--- src/rtl/cntr_change_fifo.sv ---
// Change monitor for the load/increment counter: every new value of q is queued
// with a wrap flag and drained to a consumer over a valid/ready handshake.
module cntr_change_fifo #(
  parameter int WIDTH = 8,
  parameter int DEPTH = 4
) (
  input  logic                       clk,
  input  logic                       rst,
  input  logic [WIDTH-1:0]           q,
  output logic [WIDTH-1:0]           out_data,
  output logic                       out_wrap,
  output logic                       out_valid,
  input  logic                       out_ready,
  output logic [$clog2(DEPTH+1)-1:0] count,
  output logic                       overflow
);

  localparam int AW = $clog2(DEPTH);
  localparam int CW = $clog2(DEPTH+1);
  localparam logic [CW-1:0] FULL_CNT = CW'(DEPTH);

  logic [WIDTH-1:0] q_prev;
  logic             primed;
  logic [WIDTH:0]   mem [DEPTH];
  logic [AW-1:0]    wr_ptr;
  logic [AW-1:0]    rd_ptr;

  logic change;
  logic wrap;
  logic pop;
  logic push;
  logic drop;

  // Edge detect against the previous sample; the pop frees a slot for a same-edge push
  always_comb begin
    change = primed && (q != q_prev);
    wrap   = (q_prev == '1) && (q == '0);
    pop    = out_valid && out_ready;
    push   = change && ((count != FULL_CNT) || pop);
    drop   = change && (count == FULL_CNT) && !pop;
  end

  always_ff @(posedge clk) begin
    if (rst) begin
      q_prev   <= '0;
      primed   <= 1'b0;
      wr_ptr   <= '0;
      rd_ptr   <= '0;
      count    <= '0;
      overflow <= 1'b0;
    end else begin
      q_prev <= q;
      primed <= 1'b1;
      if (push) wr_ptr <= wr_ptr + AW'(1);
      if (pop)  rd_ptr <= rd_ptr + AW'(1);
      count <= count + CW'(push) - CW'(pop);
      if (drop) overflow <= 1'b1;
    end
  end

  // Storage carries no reset; emptiness masks stale contents at the output
  always_ff @(posedge clk) begin
    if (!rst && push) mem[wr_ptr] <= {wrap, q};
  end

  assign out_valid = (count != '0);
  assign out_data  = out_valid ? mem[rd_ptr][WIDTH-1:0] : '0;
  assign out_wrap  = out_valid ? mem[rd_ptr][WIDTH] : 1'b0;

endmodule
--- config.mk ---
export PLATFORM = asap7
export DESIGN_NAME = cntr_change_fifo
export DESIGN_NICKNAME = d
export VERILOG_FILES = /design/src/rtl/cntr_change_fifo.sv
export SDC_FILE = /design/constraint.sdc
export NUM_CORES = 1
export LEC_CHECK = 0
export ABC_AREA = 1
export BUFFER_PORTS_ARGS = -buffer_cell BUFx2_ASAP7_75t_R
export CAP_MARGIN = 5
export CORE_UTILIZATION = 40
export CORNER = TC
export DETAILED_ROUTE_END_ITERATION = 12
export GPL_TIMING_DRIVEN = 1
export PLACE_DENSITY_LB_ADDON = 0.2
export SLEW_MARGIN = 20
export SYNTH_ARGS = -nofsm -noshare
export SYNTH_HDL_FRONTEND = slang
export SYNTH_SLANG_ARGS = --single-unit
export TNS_END_PERCENT = 10
--- constraint.sdc ---
# times in ps, capacitances in fF
create_clock -name clk -period 1150 [get_ports clk]
set_clock_uncertainty 20 [all_clocks]
set_input_delay 230 -clock clk [delete_from_list [all_inputs] [get_ports clk]]
set_output_delay 230 -clock clk [all_outputs]
set_load 1 [all_outputs]
==> metrics, run 1 <==
run status=complete, no violations; LEAKAGE=38.0 nW; yosys warns=1; wire length of the first global-routing pass=roughly 1400 um; critical path data required time=900 ps; launching element type of the critical path=register; # setup viols final=0; number of different library cells in the post-synthesis netlist=27; number of cells in the design after placement=roughly 460; number of buffers created by CTS=5; Root Buffer=BUFx4_ASAP7_75t_R; sum of negative setup slack=0 ps; Hold Fails Final Rpt=0; number of register bits inferred by synthesis=55; Site Rows=41; startpoint of the worst-slack reg-to-reg timing path=count[0]; sequential element share of the synthesized area=0.316; Detailed Place HPWL=just over 600 um; gr usage total=0.0641; DIE HEIGHT=between 10 and 15 um; crit share post-route=0.555; Async SR Flop Fraction=0; DRT Pass-1 Iters=4; average cell area after synthesis=approximately 0.13 um2; Max-Cap Viols=0; Post-Synthesis Cells=376; final std cells w/o fill=468; slack of the worst reg-to-reg path=~690 ps; Worst R2R End=count[2]; DRT Wirelength=a little under 900 um; deepest clock path buffer count=2; fraction of final layout cells sized beyond drive strength 1=0.288; Final Wtd Congestion=between 0.5 and 0.6; Hold Buf Count CTS=0; via count of the first global-routing pass=2,858; largest net degree at the start of global routing=37; total overflow reported by the global router=0; Clock Pin Slew Worst Setup and Hold Paths=about 30 ps; die width=about 13 um; Worst Tran Pin Value=between 200 and 250 ps; critical path arrival=a little under 400 ps; setup bufs post-CTS=0; via density per instance=~6.1; peak clock frequency supported by timing=around 1.6 GHz; area growth from synthesis to final layout=4.89%; number of DRC violations after detailed routing=0; most common flop cell mapped by yosys=DFFHQNx1_ASAP7_75t_R; Filler Cell Count=618; net total in the final layout=~400; Die Area=176 um2; Critical Path Sink=out_data[4]; type of the worst setup path=register to primary output; largest fanout of any net on the critical path=19; clock tree from TritonCTS=done; area of the mapped netlist=50.7 um2; share of the core filled with cells=0.428; antenna cell count=0; areal power density over the cells=4760 nW/um2; Final min period=between 600 and 700 ps; setup repair after global routing missed its margin=false; leading cell types in the layout, fill and taps excluded=55 x INVx1_ASAP7_75t_R, 55 x DFFHQNx1_ASAP7_75t_R, 49 x AOI21x1_ASAP7_75t_R, 40 x AO21x1_ASAP7_75t_R; worst-case setup margin in the final layout=just over 500 ps; area of the placeable core=124 um2; Final Max Slew Viols=0; initial cell density of the core=0.408; headroom to the max-slew limit=0.349; routed wire length per instance=between 1.5 and 2 um; total number of clock tree sinks=55; Setup crit end kind=primary output; htree depth=2; pre-CTS setup slack=roughly 540 ps; total via count after detailed routing=~2,900; Net Count, Synth=between 300 and 400; worst min-delay path category=register to register; worst supply voltage drop on vdd=1.73 mV; DR iter-0 viols=~60; Routed Antenna Nets=0; Clk Latency, worst-skew pair=60 ps; depth of the worst register-to-register path=10; I/O pin count=25; count of input and output buffers=24; total of cells resized after clock tree synthesis=0
-- sequential cells by signal (all words and copies together) (netlist names), named ones only --
register  cells
count         3
mem          36
overflow      1
primed        1
q_prev        8
rd_ptr        2
wr_ptr        2
-- worst min path at each step --
stage,from,end,slack (ps),cells past startpoint
floorplan,mem[2][3],mem[2][3],45,3
global placement,mem[2][3],mem[2][3],47,3
detailed placement,mem[2][3],mem[2][3],47,3
CTS,mem[2][3],mem[2][3],47,3
global route,mem[2][4],mem[2][4],50,3
finish,mem[2][3],mem[2][3],46,3
-- per-layer routing --
layer | share of wire | wire, um | GRT usage
M4 | 0.040 | 35 | 0.0169
M6 | 0 | 0 | 0
M5 | 0.021 | 18 | 0.0152
M7 | 0 | 0 | 0
M3 | 0.51 | 442 | 0.132
M2 | 0.43 | 374 | 0.148
-- final cells by class --
cell class / instances / area (um2) / area share
flip-flops and latches: 55 / 16.0 / 0.301
inverters: 60 / 2.76 / 0.0518
multi-input cells: 237 / 28.9 / 0.543
clock buffers: 8 / 0.816 / 0.0153
well taps: 82 / 2.39 / 0.0449
repair buffers: 26 / 2.33 / 0.0438
-- critical path, cell delays in order (launching register included) --
cell and delay (ps):
DFFHQNx1_ASAP7_75t_R 115, INVx1_ASAP7_75t_R 96, AO21x1_ASAP7_75t_R 44, AO21x1_ASAP7_75t_R 25, AOI21x1_ASAP7_75t_R 15, BUFx2_ASAP7_75t_R 28
-- metrics by stage --
stage	cell area (um2)	power (mW)	hold WS, ps
after floorplan	50.7	0.211	44.7
after CTS	52.6	0.254	46.9
after global routing	53.2	0.264	50.4
final	53.2	0.253	46.1
after detailed placement	51.8	0.226	46.9
after global placement	51.8	0.225	46.6
-- where the power goes --
part | switching (mW) | internal [mW]
combinational | 0.0645 | 0.0520
clock | 0.0179 | 0.0120
sequential | 0.0144 | 0.0923
-- cell usage after synthesis, types with 8 or more instances --
cell type | instances | share of area
DFFHQNx1_ASAP7_75t_R | 55 | 0.32
INVx1_ASAP7_75t_R | 55 | 0.047
AOI21x1_ASAP7_75t_R | 49 | 0.11
AO21x1_ASAP7_75t_R | 40 | 0.069
NOR2x2_ASAP7_75t_R | 37 | 0.11
NOR3x1_ASAP7_75t_R | 37 | 0.12
NOR2x1_ASAP7_75t_R | 20 | 0.034
AND2x2_ASAP7_75t_R | 11 | 0.019
BUFx2_ASAP7_75t_R | 9 | 0.013
XNOR2x2_ASAP7_75t_R | 9 | 0.028
BUFx6f_ASAP7_75t_R | 8 | 0.023
NAND2x1_ASAP7_75t_R | 8 | 0.014
XOR2x2_ASAP7_75t_R | 8 | 0.025
-- cell families (layout without fill, tap and decap cells) --
| logic type | after synthesis | in the layout | share of synthesized area |
|---|---|---|---|
| buf+inv | 84 | 94 | 0.115 |
| xor+xnor | 17 | 17 | 0.0538 |
| flops | 55 | 55 | 0.316 |
| fa+ha+maj | 1 | 1 | 0.00402 |
| compound gates | 96 | 96 | 0.197 |
| simple gates | 123 | 123 | 0.315 |
No activity file was read; power rests on OpenSTA's default activity.
==> run 2: changes to the inputs <==
ABC_AREA = 0   (was 1)
clock period = 590 ps   (was 1150 ps; I/O delays follow)
==> run 2 against run 1 <==
Compared with the run above:
- non-clock buffer count down 1
- design area down 19%
- final cell count down 16%
- worst setup slack worse by 400 ps
- sequential cell count unchanged
- wire length down 18%
- core utilization up 1.6 points
- die area down 17%
- critical path type unchanged
- largest cell class unchanged
==> metrics, run 2 <==
worst min-delay path category=register to register (unchanged); area of the placeable core=97.1 um2 (was 124 um2); peak clock frequency supported by timing=roughly 2.1 GHz; total placed instance area=42.5 um2 (was 51.8 um2); DRT Pass-1 Iters=3 (was 4); largest fanout of any net on the critical path=20 (was 19); post-synth top area cell=DFFHQNx1_ASAP7_75t_R (unchanged); worst-case setup margin in the final layout=116 ps (was 512 ps); commonest non-fill, non-tap cell in the layout=DFFHQNx1_ASAP7_75t_R; cell with the most instances after synthesis=DFFHQNx1_ASAP7_75t_R; Post-Synthesis Cells=309 (was 376); launching element type of the critical path=register (unchanged); leading cell types by total area after synthesis=DFFHQNx1_ASAP7_75t_R 40%, OA21x2_ASAP7_75t_R 6.6%, OA211x2_ASAP7_75t_R 5.5% (was DFFHQNx1_ASAP7_75t_R 32%, NOR3x1_ASAP7_75t_R 12%, AOI21x1_ASAP7_75t_R 11%); Final Max Slew Viols=0 (unchanged); setup repair after global routing missed its margin=false (unchanged); DR iter-0 viols=40 (was 61); critical path arrival=336 ps (was 388 ps); via density per instance=6.43 (was 6.13); areal power density over the cells=9510 nW/um2 (was 4760 nW/um2); headroom to the max-slew limit=0.545 (was 0.349); total via count after detailed routing=2,533 (was 2,867); largest net degree at the start of global routing=24 (was 37); biggest regs=mem (36), q_prev (8), count (3) (unchanged); area growth from synthesis to final layout=6.63% (was 4.89%); most common flop cell mapped by yosys=DFFHQNx1_ASAP7_75t_R (unchanged); I/O pin count=25 (unchanged); smallest hold slack=30.1 ps (was 46.1 ps); final std cells w/o fill=394 (was 468); yosys warns=1 (unchanged); Net Count, Synth=321 (was 388); sum of negative setup slack=0 ps (unchanged); htree depth=2 (unchanged); top cells by count, synth=55 x DFFHQNx1_ASAP7_75t_R, 42 x INVx1_ASAP7_75t_R, 26 x OA21x2_ASAP7_75t_R (was 55 x DFFHQNx1_ASAP7_75t_R, 55 x INVx1_ASAP7_75t_R, 49 x AOI21x1_ASAP7_75t_R); Clock Pin Slew Worst Setup and Hold Paths=50 ps (was 30 ps); Hold Fails Final Rpt=0 (unchanged); largest register by flop count=mem (unchanged); gr usage total=0.0599 (was 0.0641); Final Wtd Congestion=0.528 (was 0.514); Setup crit end kind=primary output (unchanged); run status=complete, no violations (unchanged); deepest clock path buffer count=2 (unchanged); total overflow reported by the global router=0 (unchanged); Final min period=474 ps; proportion of netlist area held by the largest area contributor=0.396 (was 0.316); count of input and output buffers=24 (unchanged); share of the core filled with cells=0.444 (was 0.428); number of register bits inferred by synthesis=55 (unchanged); routed wire length per instance=1.80 um (was 1.86 um); critical path data required time=452 ps (was 900 ps); die width=12.1 um (was 13.3 um); net total in the final layout=333 (was 397); sequential element share of the synthesized area=0.396 (was 0.316); # setup viols final=0 (unchanged); area of the mapped netlist=40.5 um2 (was 50.7 um2); pre-CTS setup slack=139 ps (was 542 ps); DRT Wirelength=710 um (was 870 um); flip-flop count of the largest register, all copies and words added=36 (unchanged); Max-Cap Viols=0 (unchanged); number of buffers created by CTS=5 (unchanged); Detailed Place HPWL=505 um (was 613 um); number of cells in the design after placement=386 (was 458); total of cells resized after clock tree synthesis=0 (unchanged); DIE HEIGHT=12.1 um (was 13.3 um); antenna cell count=0 (unchanged); initial cell density of the core=0.417 (was 0.408); Routed Antenna Nets=0 (unchanged); Worst Tran Pin Value=145 ps (was 208 ps); crit share post-route=0.803; area of all placed cells without fillers=43.1 um2 (was 53.2 um2); Site Rows=36 (was 41); number of different library cells in the post-synthesis netlist=36 (was 27); wire length of the first global-routing pass=1110 um (was 1440 um); type of the worst setup path=register to primary output (unchanged); setup bufs post-CTS=0 (unchanged); number of DRC violations after detailed routing=0 (unchanged); fraction of final layout cells sized beyond drive strength 1=0.394 (was 0.288); total number of clock tree sinks=55 (unchanged); Hold Buf Count CTS=0 (unchanged); leading cell types in the layout, fill and taps excluded=55 x DFFHQNx1_ASAP7_75t_R, 42 x INVx1_ASAP7_75t_R, 30 x BUFx2_ASAP7_75t_R, 26 x OA21x2_ASAP7_75t_R, 24 x NAND2x1_ASAP7_75t_R (was 55 x INVx1_ASAP7_75t_R, 55 x DFFHQNx1_ASAP7_75t_R, 49 x AOI21x1_ASAP7_75t_R, 40 x AO21x1_ASAP7_75t_R); Clk Latency, worst-skew pair=61 ps (was 60 ps); Die Area=145 um2 (was 176 um2); LEAKAGE=34.0 nW (was 38.0 nW); clock tree from TritonCTS=done (unchanged); Power Total=410 uW (was 253 uW); Root Buffer=BUFx2_ASAP7_75t_R (was BUFx4_ASAP7_75t_R); via count of the first global-routing pass=2,264 (was 2,858); worst supply voltage drop on vdd=2.60 mV (was 1.73 mV); Async SR Flop Fraction=0 (unchanged); average cell area after synthesis=0.131 um2 (was 0.135 um2)
==> run 2: changes by cell type after synthesis, sizes merged, moves of 4 or more <==
cell	change
NAND2	+16
NOR2	-51
AND2	+6
BUF	-4
OA211	+19
AND3	+20
AO21	-24
NOR3	-36
OR3	+22
AOI21	-43
INV	-18
XOR2	-4
OA21	+22
==> run 2: layout make-up <==
type	count	area, um2
multi-input combinational	192	20.7
sequential	55	16.0
clock buffer	7	0.554
timing repair buffer	25	1.84
clock inverter	1	0.102
fill	512	54.0
tap	72	2.10
inverter	42	1.84
==> run 2: final timing paths <==
kind / startpoint / end / slack [ps] / cells after the start
max: register / out_data[4] / 116 / 5
min: mem[3][8] / mem[3][8] / 30 / 1
max reg2reg: q_prev[1] / count[2] / 220 / 9
min reg2reg: mem[3][8] / mem[3][8] / 30 / 1
==> run 2: power by group <==
group / switching (mW) / internal (mW) / total, mW
Clock: 0.0353 / 0.0146 / 0.0499
Sequential: 0.0247 / 0.178 / 0.203
Combinational: 0.0667 / 0.0907 / 0.157
==> run 2: critical path, stage by stage, from the launching register on <==
cell and delay, ps:
DFFHQNx1_ASAP7_75t_R 120, BUFx3_ASAP7_75t_R 61, NAND2x1_ASAP7_75t_R 13, OA211x2_ASAP7_75t_R 36, OA21x2_ASAP7_75t_R 24, BUFx2_ASAP7_75t_R 19
==> run 2: routing by layer <==
metal	part of all wire	vias to the layer above	routed length, um	GRT usage
M1	-	1049	-	-
M2	0.44	1354	313	0.142
M3	0.46	109	330	0.114
M4	0.055	21	39	0.0149
M5	0.037	0	26	0.0216
M6	0	0	0	0
M7	0	-	0	0
==> run 2: logic make-up after synthesis <==
group                    synth area share
AO/OA/AOI/OAI                       0.221
XOR/XNOR                           0.0447
adder cells (fa/ha/maj)           0.00505
buffers and inverters              0.0926
flip-flops                          0.396
AND/OR/NAND/NOR                     0.241
==> run 3: changes to the inputs <==
clock period = 485 ps   (was 590 ps; I/O delays follow)
==> run 3 against run 2 <==
Compared with the run above:
- sequential cell count is the same
- power grew 27%
- clock power grew 70%
- design area grew 0.98%
- global-route usage is essentially flat
- die area is the same
- worst setup slack lost 42 ps
- first-iteration DRC count grew 83%
- via count shrank 0.99%
==> metrics, run 3 (synthesized netlist as in run 2, its figures left out) <==
commonest non-fill, non-tap cell in the layout=DFFHQNx1_ASAP7_75t_R (unchanged); Site Rows=36 (unchanged); gr usage total=0.0597 (was 0.0599); peak clock frequency supported by timing=between 2 and 2.5 GHz; launching element type of the critical path=register (unchanged); slowest CP cell=DFFHQNx1_ASAP7_75t_R (unchanged); number of buffers created by CTS=5 (unchanged); areal power density over the cells=12,000 nW/um2 (was 9510 nW/um2); # setup viols final=0 (unchanged); Hold Buf Count CTS=0 (unchanged); run status=complete, no violations (unchanged); Hold Fails Final Rpt=0 (unchanged); total of cells resized after clock tree synthesis=0 (unchanged); worst min-delay path category=input port to register (was register to register); DRT Wirelength=706 um (was 710 um); crit share post-route=0.846; fraction of final layout cells sized beyond drive strength 1=0.394 (unchanged); Clock Pin Slew Worst Setup and Hold Paths=48 ps (was 50 ps); area of the placeable core=97.1 um2 (unchanged); leading cell types in the layout, fill and taps excluded=55 x DFFHQNx1_ASAP7_75t_R, 42 x INVx1_ASAP7_75t_R, 30 x BUFx2_ASAP7_75t_R, 26 x OA21x2_ASAP7_75t_R, 24 x NAND2x1_ASAP7_75t_R (unchanged); internal power=369 uW (was 283 uW); LEAKAGE=34.8 nW (was 34.0 nW); headroom to the max-slew limit=0.646 (was 0.545); net total in the final layout=333 (unchanged); total overflow reported by the global router=0 (unchanged); worst supply voltage drop on vdd=3.18 mV (was 2.60 mV); count of input and output buffers=24 (unchanged); flip-flop count of the largest register, all copies and words added=36 (unchanged); routed wire length per instance=1.79 um (was 1.80 um); die width=12.1 um (unchanged); setup repair after global routing missed its margin=false (unchanged); Die Area=145 um2 (unchanged); Max-Cap Viols=0 (unchanged); DRT Pass-1 Iters=4 (was 3); total via count after detailed routing=2,508 (was 2,533); critical path arrival=293 ps (was 336 ps); Setup crit end kind=primary output (unchanged); combinational cell fraction of total power=0.370 (was 0.384); clock network fraction of total power=0.162 (was 0.122); final std cells w/o fill=394 (unchanged); Root Buffer=BUFx2_ASAP7_75t_R (unchanged); Routed Antenna Nets=0 (unchanged); Final Wtd Congestion=0.529 (was 0.528); biggest regs=mem (36), q_prev (8), count (3) (unchanged); Worst Tran Pin Value=113 ps (was 145 ps); number of cells in the design after placement=386 (unchanged); critical path data required time=368 ps (was 452 ps); clock tree from TritonCTS=done (unchanged); wire length of the first global-routing pass=1120 um (was 1110 um); Final min period=slightly above 400 ps; Final Max Slew Viols=0 (unchanged); type of the worst setup path=register to primary output (unchanged); Filler Cell Count=525 (was 512); smallest hold slack=28.4 ps (was 30.1 ps); largest register by flop count=mem (unchanged); number of DRC violations after detailed routing=0 (unchanged); chain of cells forming the critical path=INVx1 > OA211x2 > OA21x2 > BUFx2 (was BUFx3 > NAND2x1 > OA211x2 > OA21x2 > BUFx2); DR iter-0 viols=73 (was 40); via count of the first global-routing pass=2,279 (was 2,264); largest net degree at the start of global routing=37 (was 24); deepest clock path buffer count=2 (unchanged); setup bufs post-CTS=0 (unchanged); via density per instance=6.37 (was 6.43); sum of negative setup slack=0 ps (unchanged); htree depth=2 (unchanged); switching fraction of total power=0.295 (was 0.309); initial cell density of the core=0.417 (unchanged); delay contributed by the slowest stage of the critical path=89 ps (was 120 ps); DIE HEIGHT=12.1 um (unchanged); Clk Latency, worst-skew pair=62 ps (was 61 ps); share of the core filled with cells=0.449 (was 0.444); largest fanout of any net on the critical path=10 (was 20); I/O pin count=25 (unchanged); area growth from synthesis to final layout=7.68% (was 6.63%); portion of total power attributed to sequential cells=0.468 (was 0.495); Detailed Place HPWL=496 um (was 505 um); net load switching power=154 uW (was 127 uW); total number of clock tree sinks=55 (unchanged); antenna cell count=0 (unchanged)
-- run 3: changes by cell type in the layout (fill, tap and decap cells not counted), sizes merged --
| cell | change |
|---|---|
| BUF | +1 |
| INV | -1 |
-- run 3: metal layers --
layer | track usage | wire [um] | part of all wire
M2 | 0.142 | 297 | 0.42
M3 | 0.117 | 328 | 0.46
M4 | 0.0166 | 63 | 0.089
M5 | 0.0154 | 16 | 0.023
M6 | 0 | 0 | 0
M7 | 0 | 0 | 0
-- run 3: cell type report --
cell class | count | area [um2] | share of cell area
clock buffer | 8 | 1.08 | 0.0248
timing repair buffer | 25 | 1.84 | 0.0422
sequential | 55 | 16.0 | 0.368
inverter | 42 | 1.84 | 0.0422
multi-input combinational | 192 | 20.7 | 0.475
tap | 72 | 2.10 | 0.0482
-- run 3: power groups by stage --
stage	clock [mW]	combinational, mW	sequential, mW
floorplan	0	0.169	0.249
global placement	0	0.193	0.252
detailed placement	0	0.194	0.252
CTS	0.0860	0.195	0.245
global route	0.0894	0.205	0.248
finish	0.0848	0.193	0.245
-- run 3: metrics by stage --
step	total power [mW]	setup WS, ps	instance area [um2]
3_3_place_gp	0.446	57.3	42.5
4_1_cts	0.526	68.8	43.6
6_report	0.523	74.6	43.6
3_5_place_dp	0.447	54.6	42.5
2_1_floorplan	0.419	79.4	40.5
5_1_grt	0.542	59.9	43.6
-- run 3: worst max-delay path, delay by kind of cell (launching register included) --
kind | cells | cell delay, ps
flip-flops | 1 | 89
AO/OA/AOI/OAI | 2 | 78
buffers and inverters | 2 | 65
-- run 3: final timing paths --
kind             start     endpoint  slack (ps)  depth (start not counted)
max           register  out_data[5]          75                          4
min                rst     overflow          28                          2
max reg2reg  q_prev[1]     count[2]         111                          9
min reg2reg  mem[3][8]    mem[3][8]          30                          1
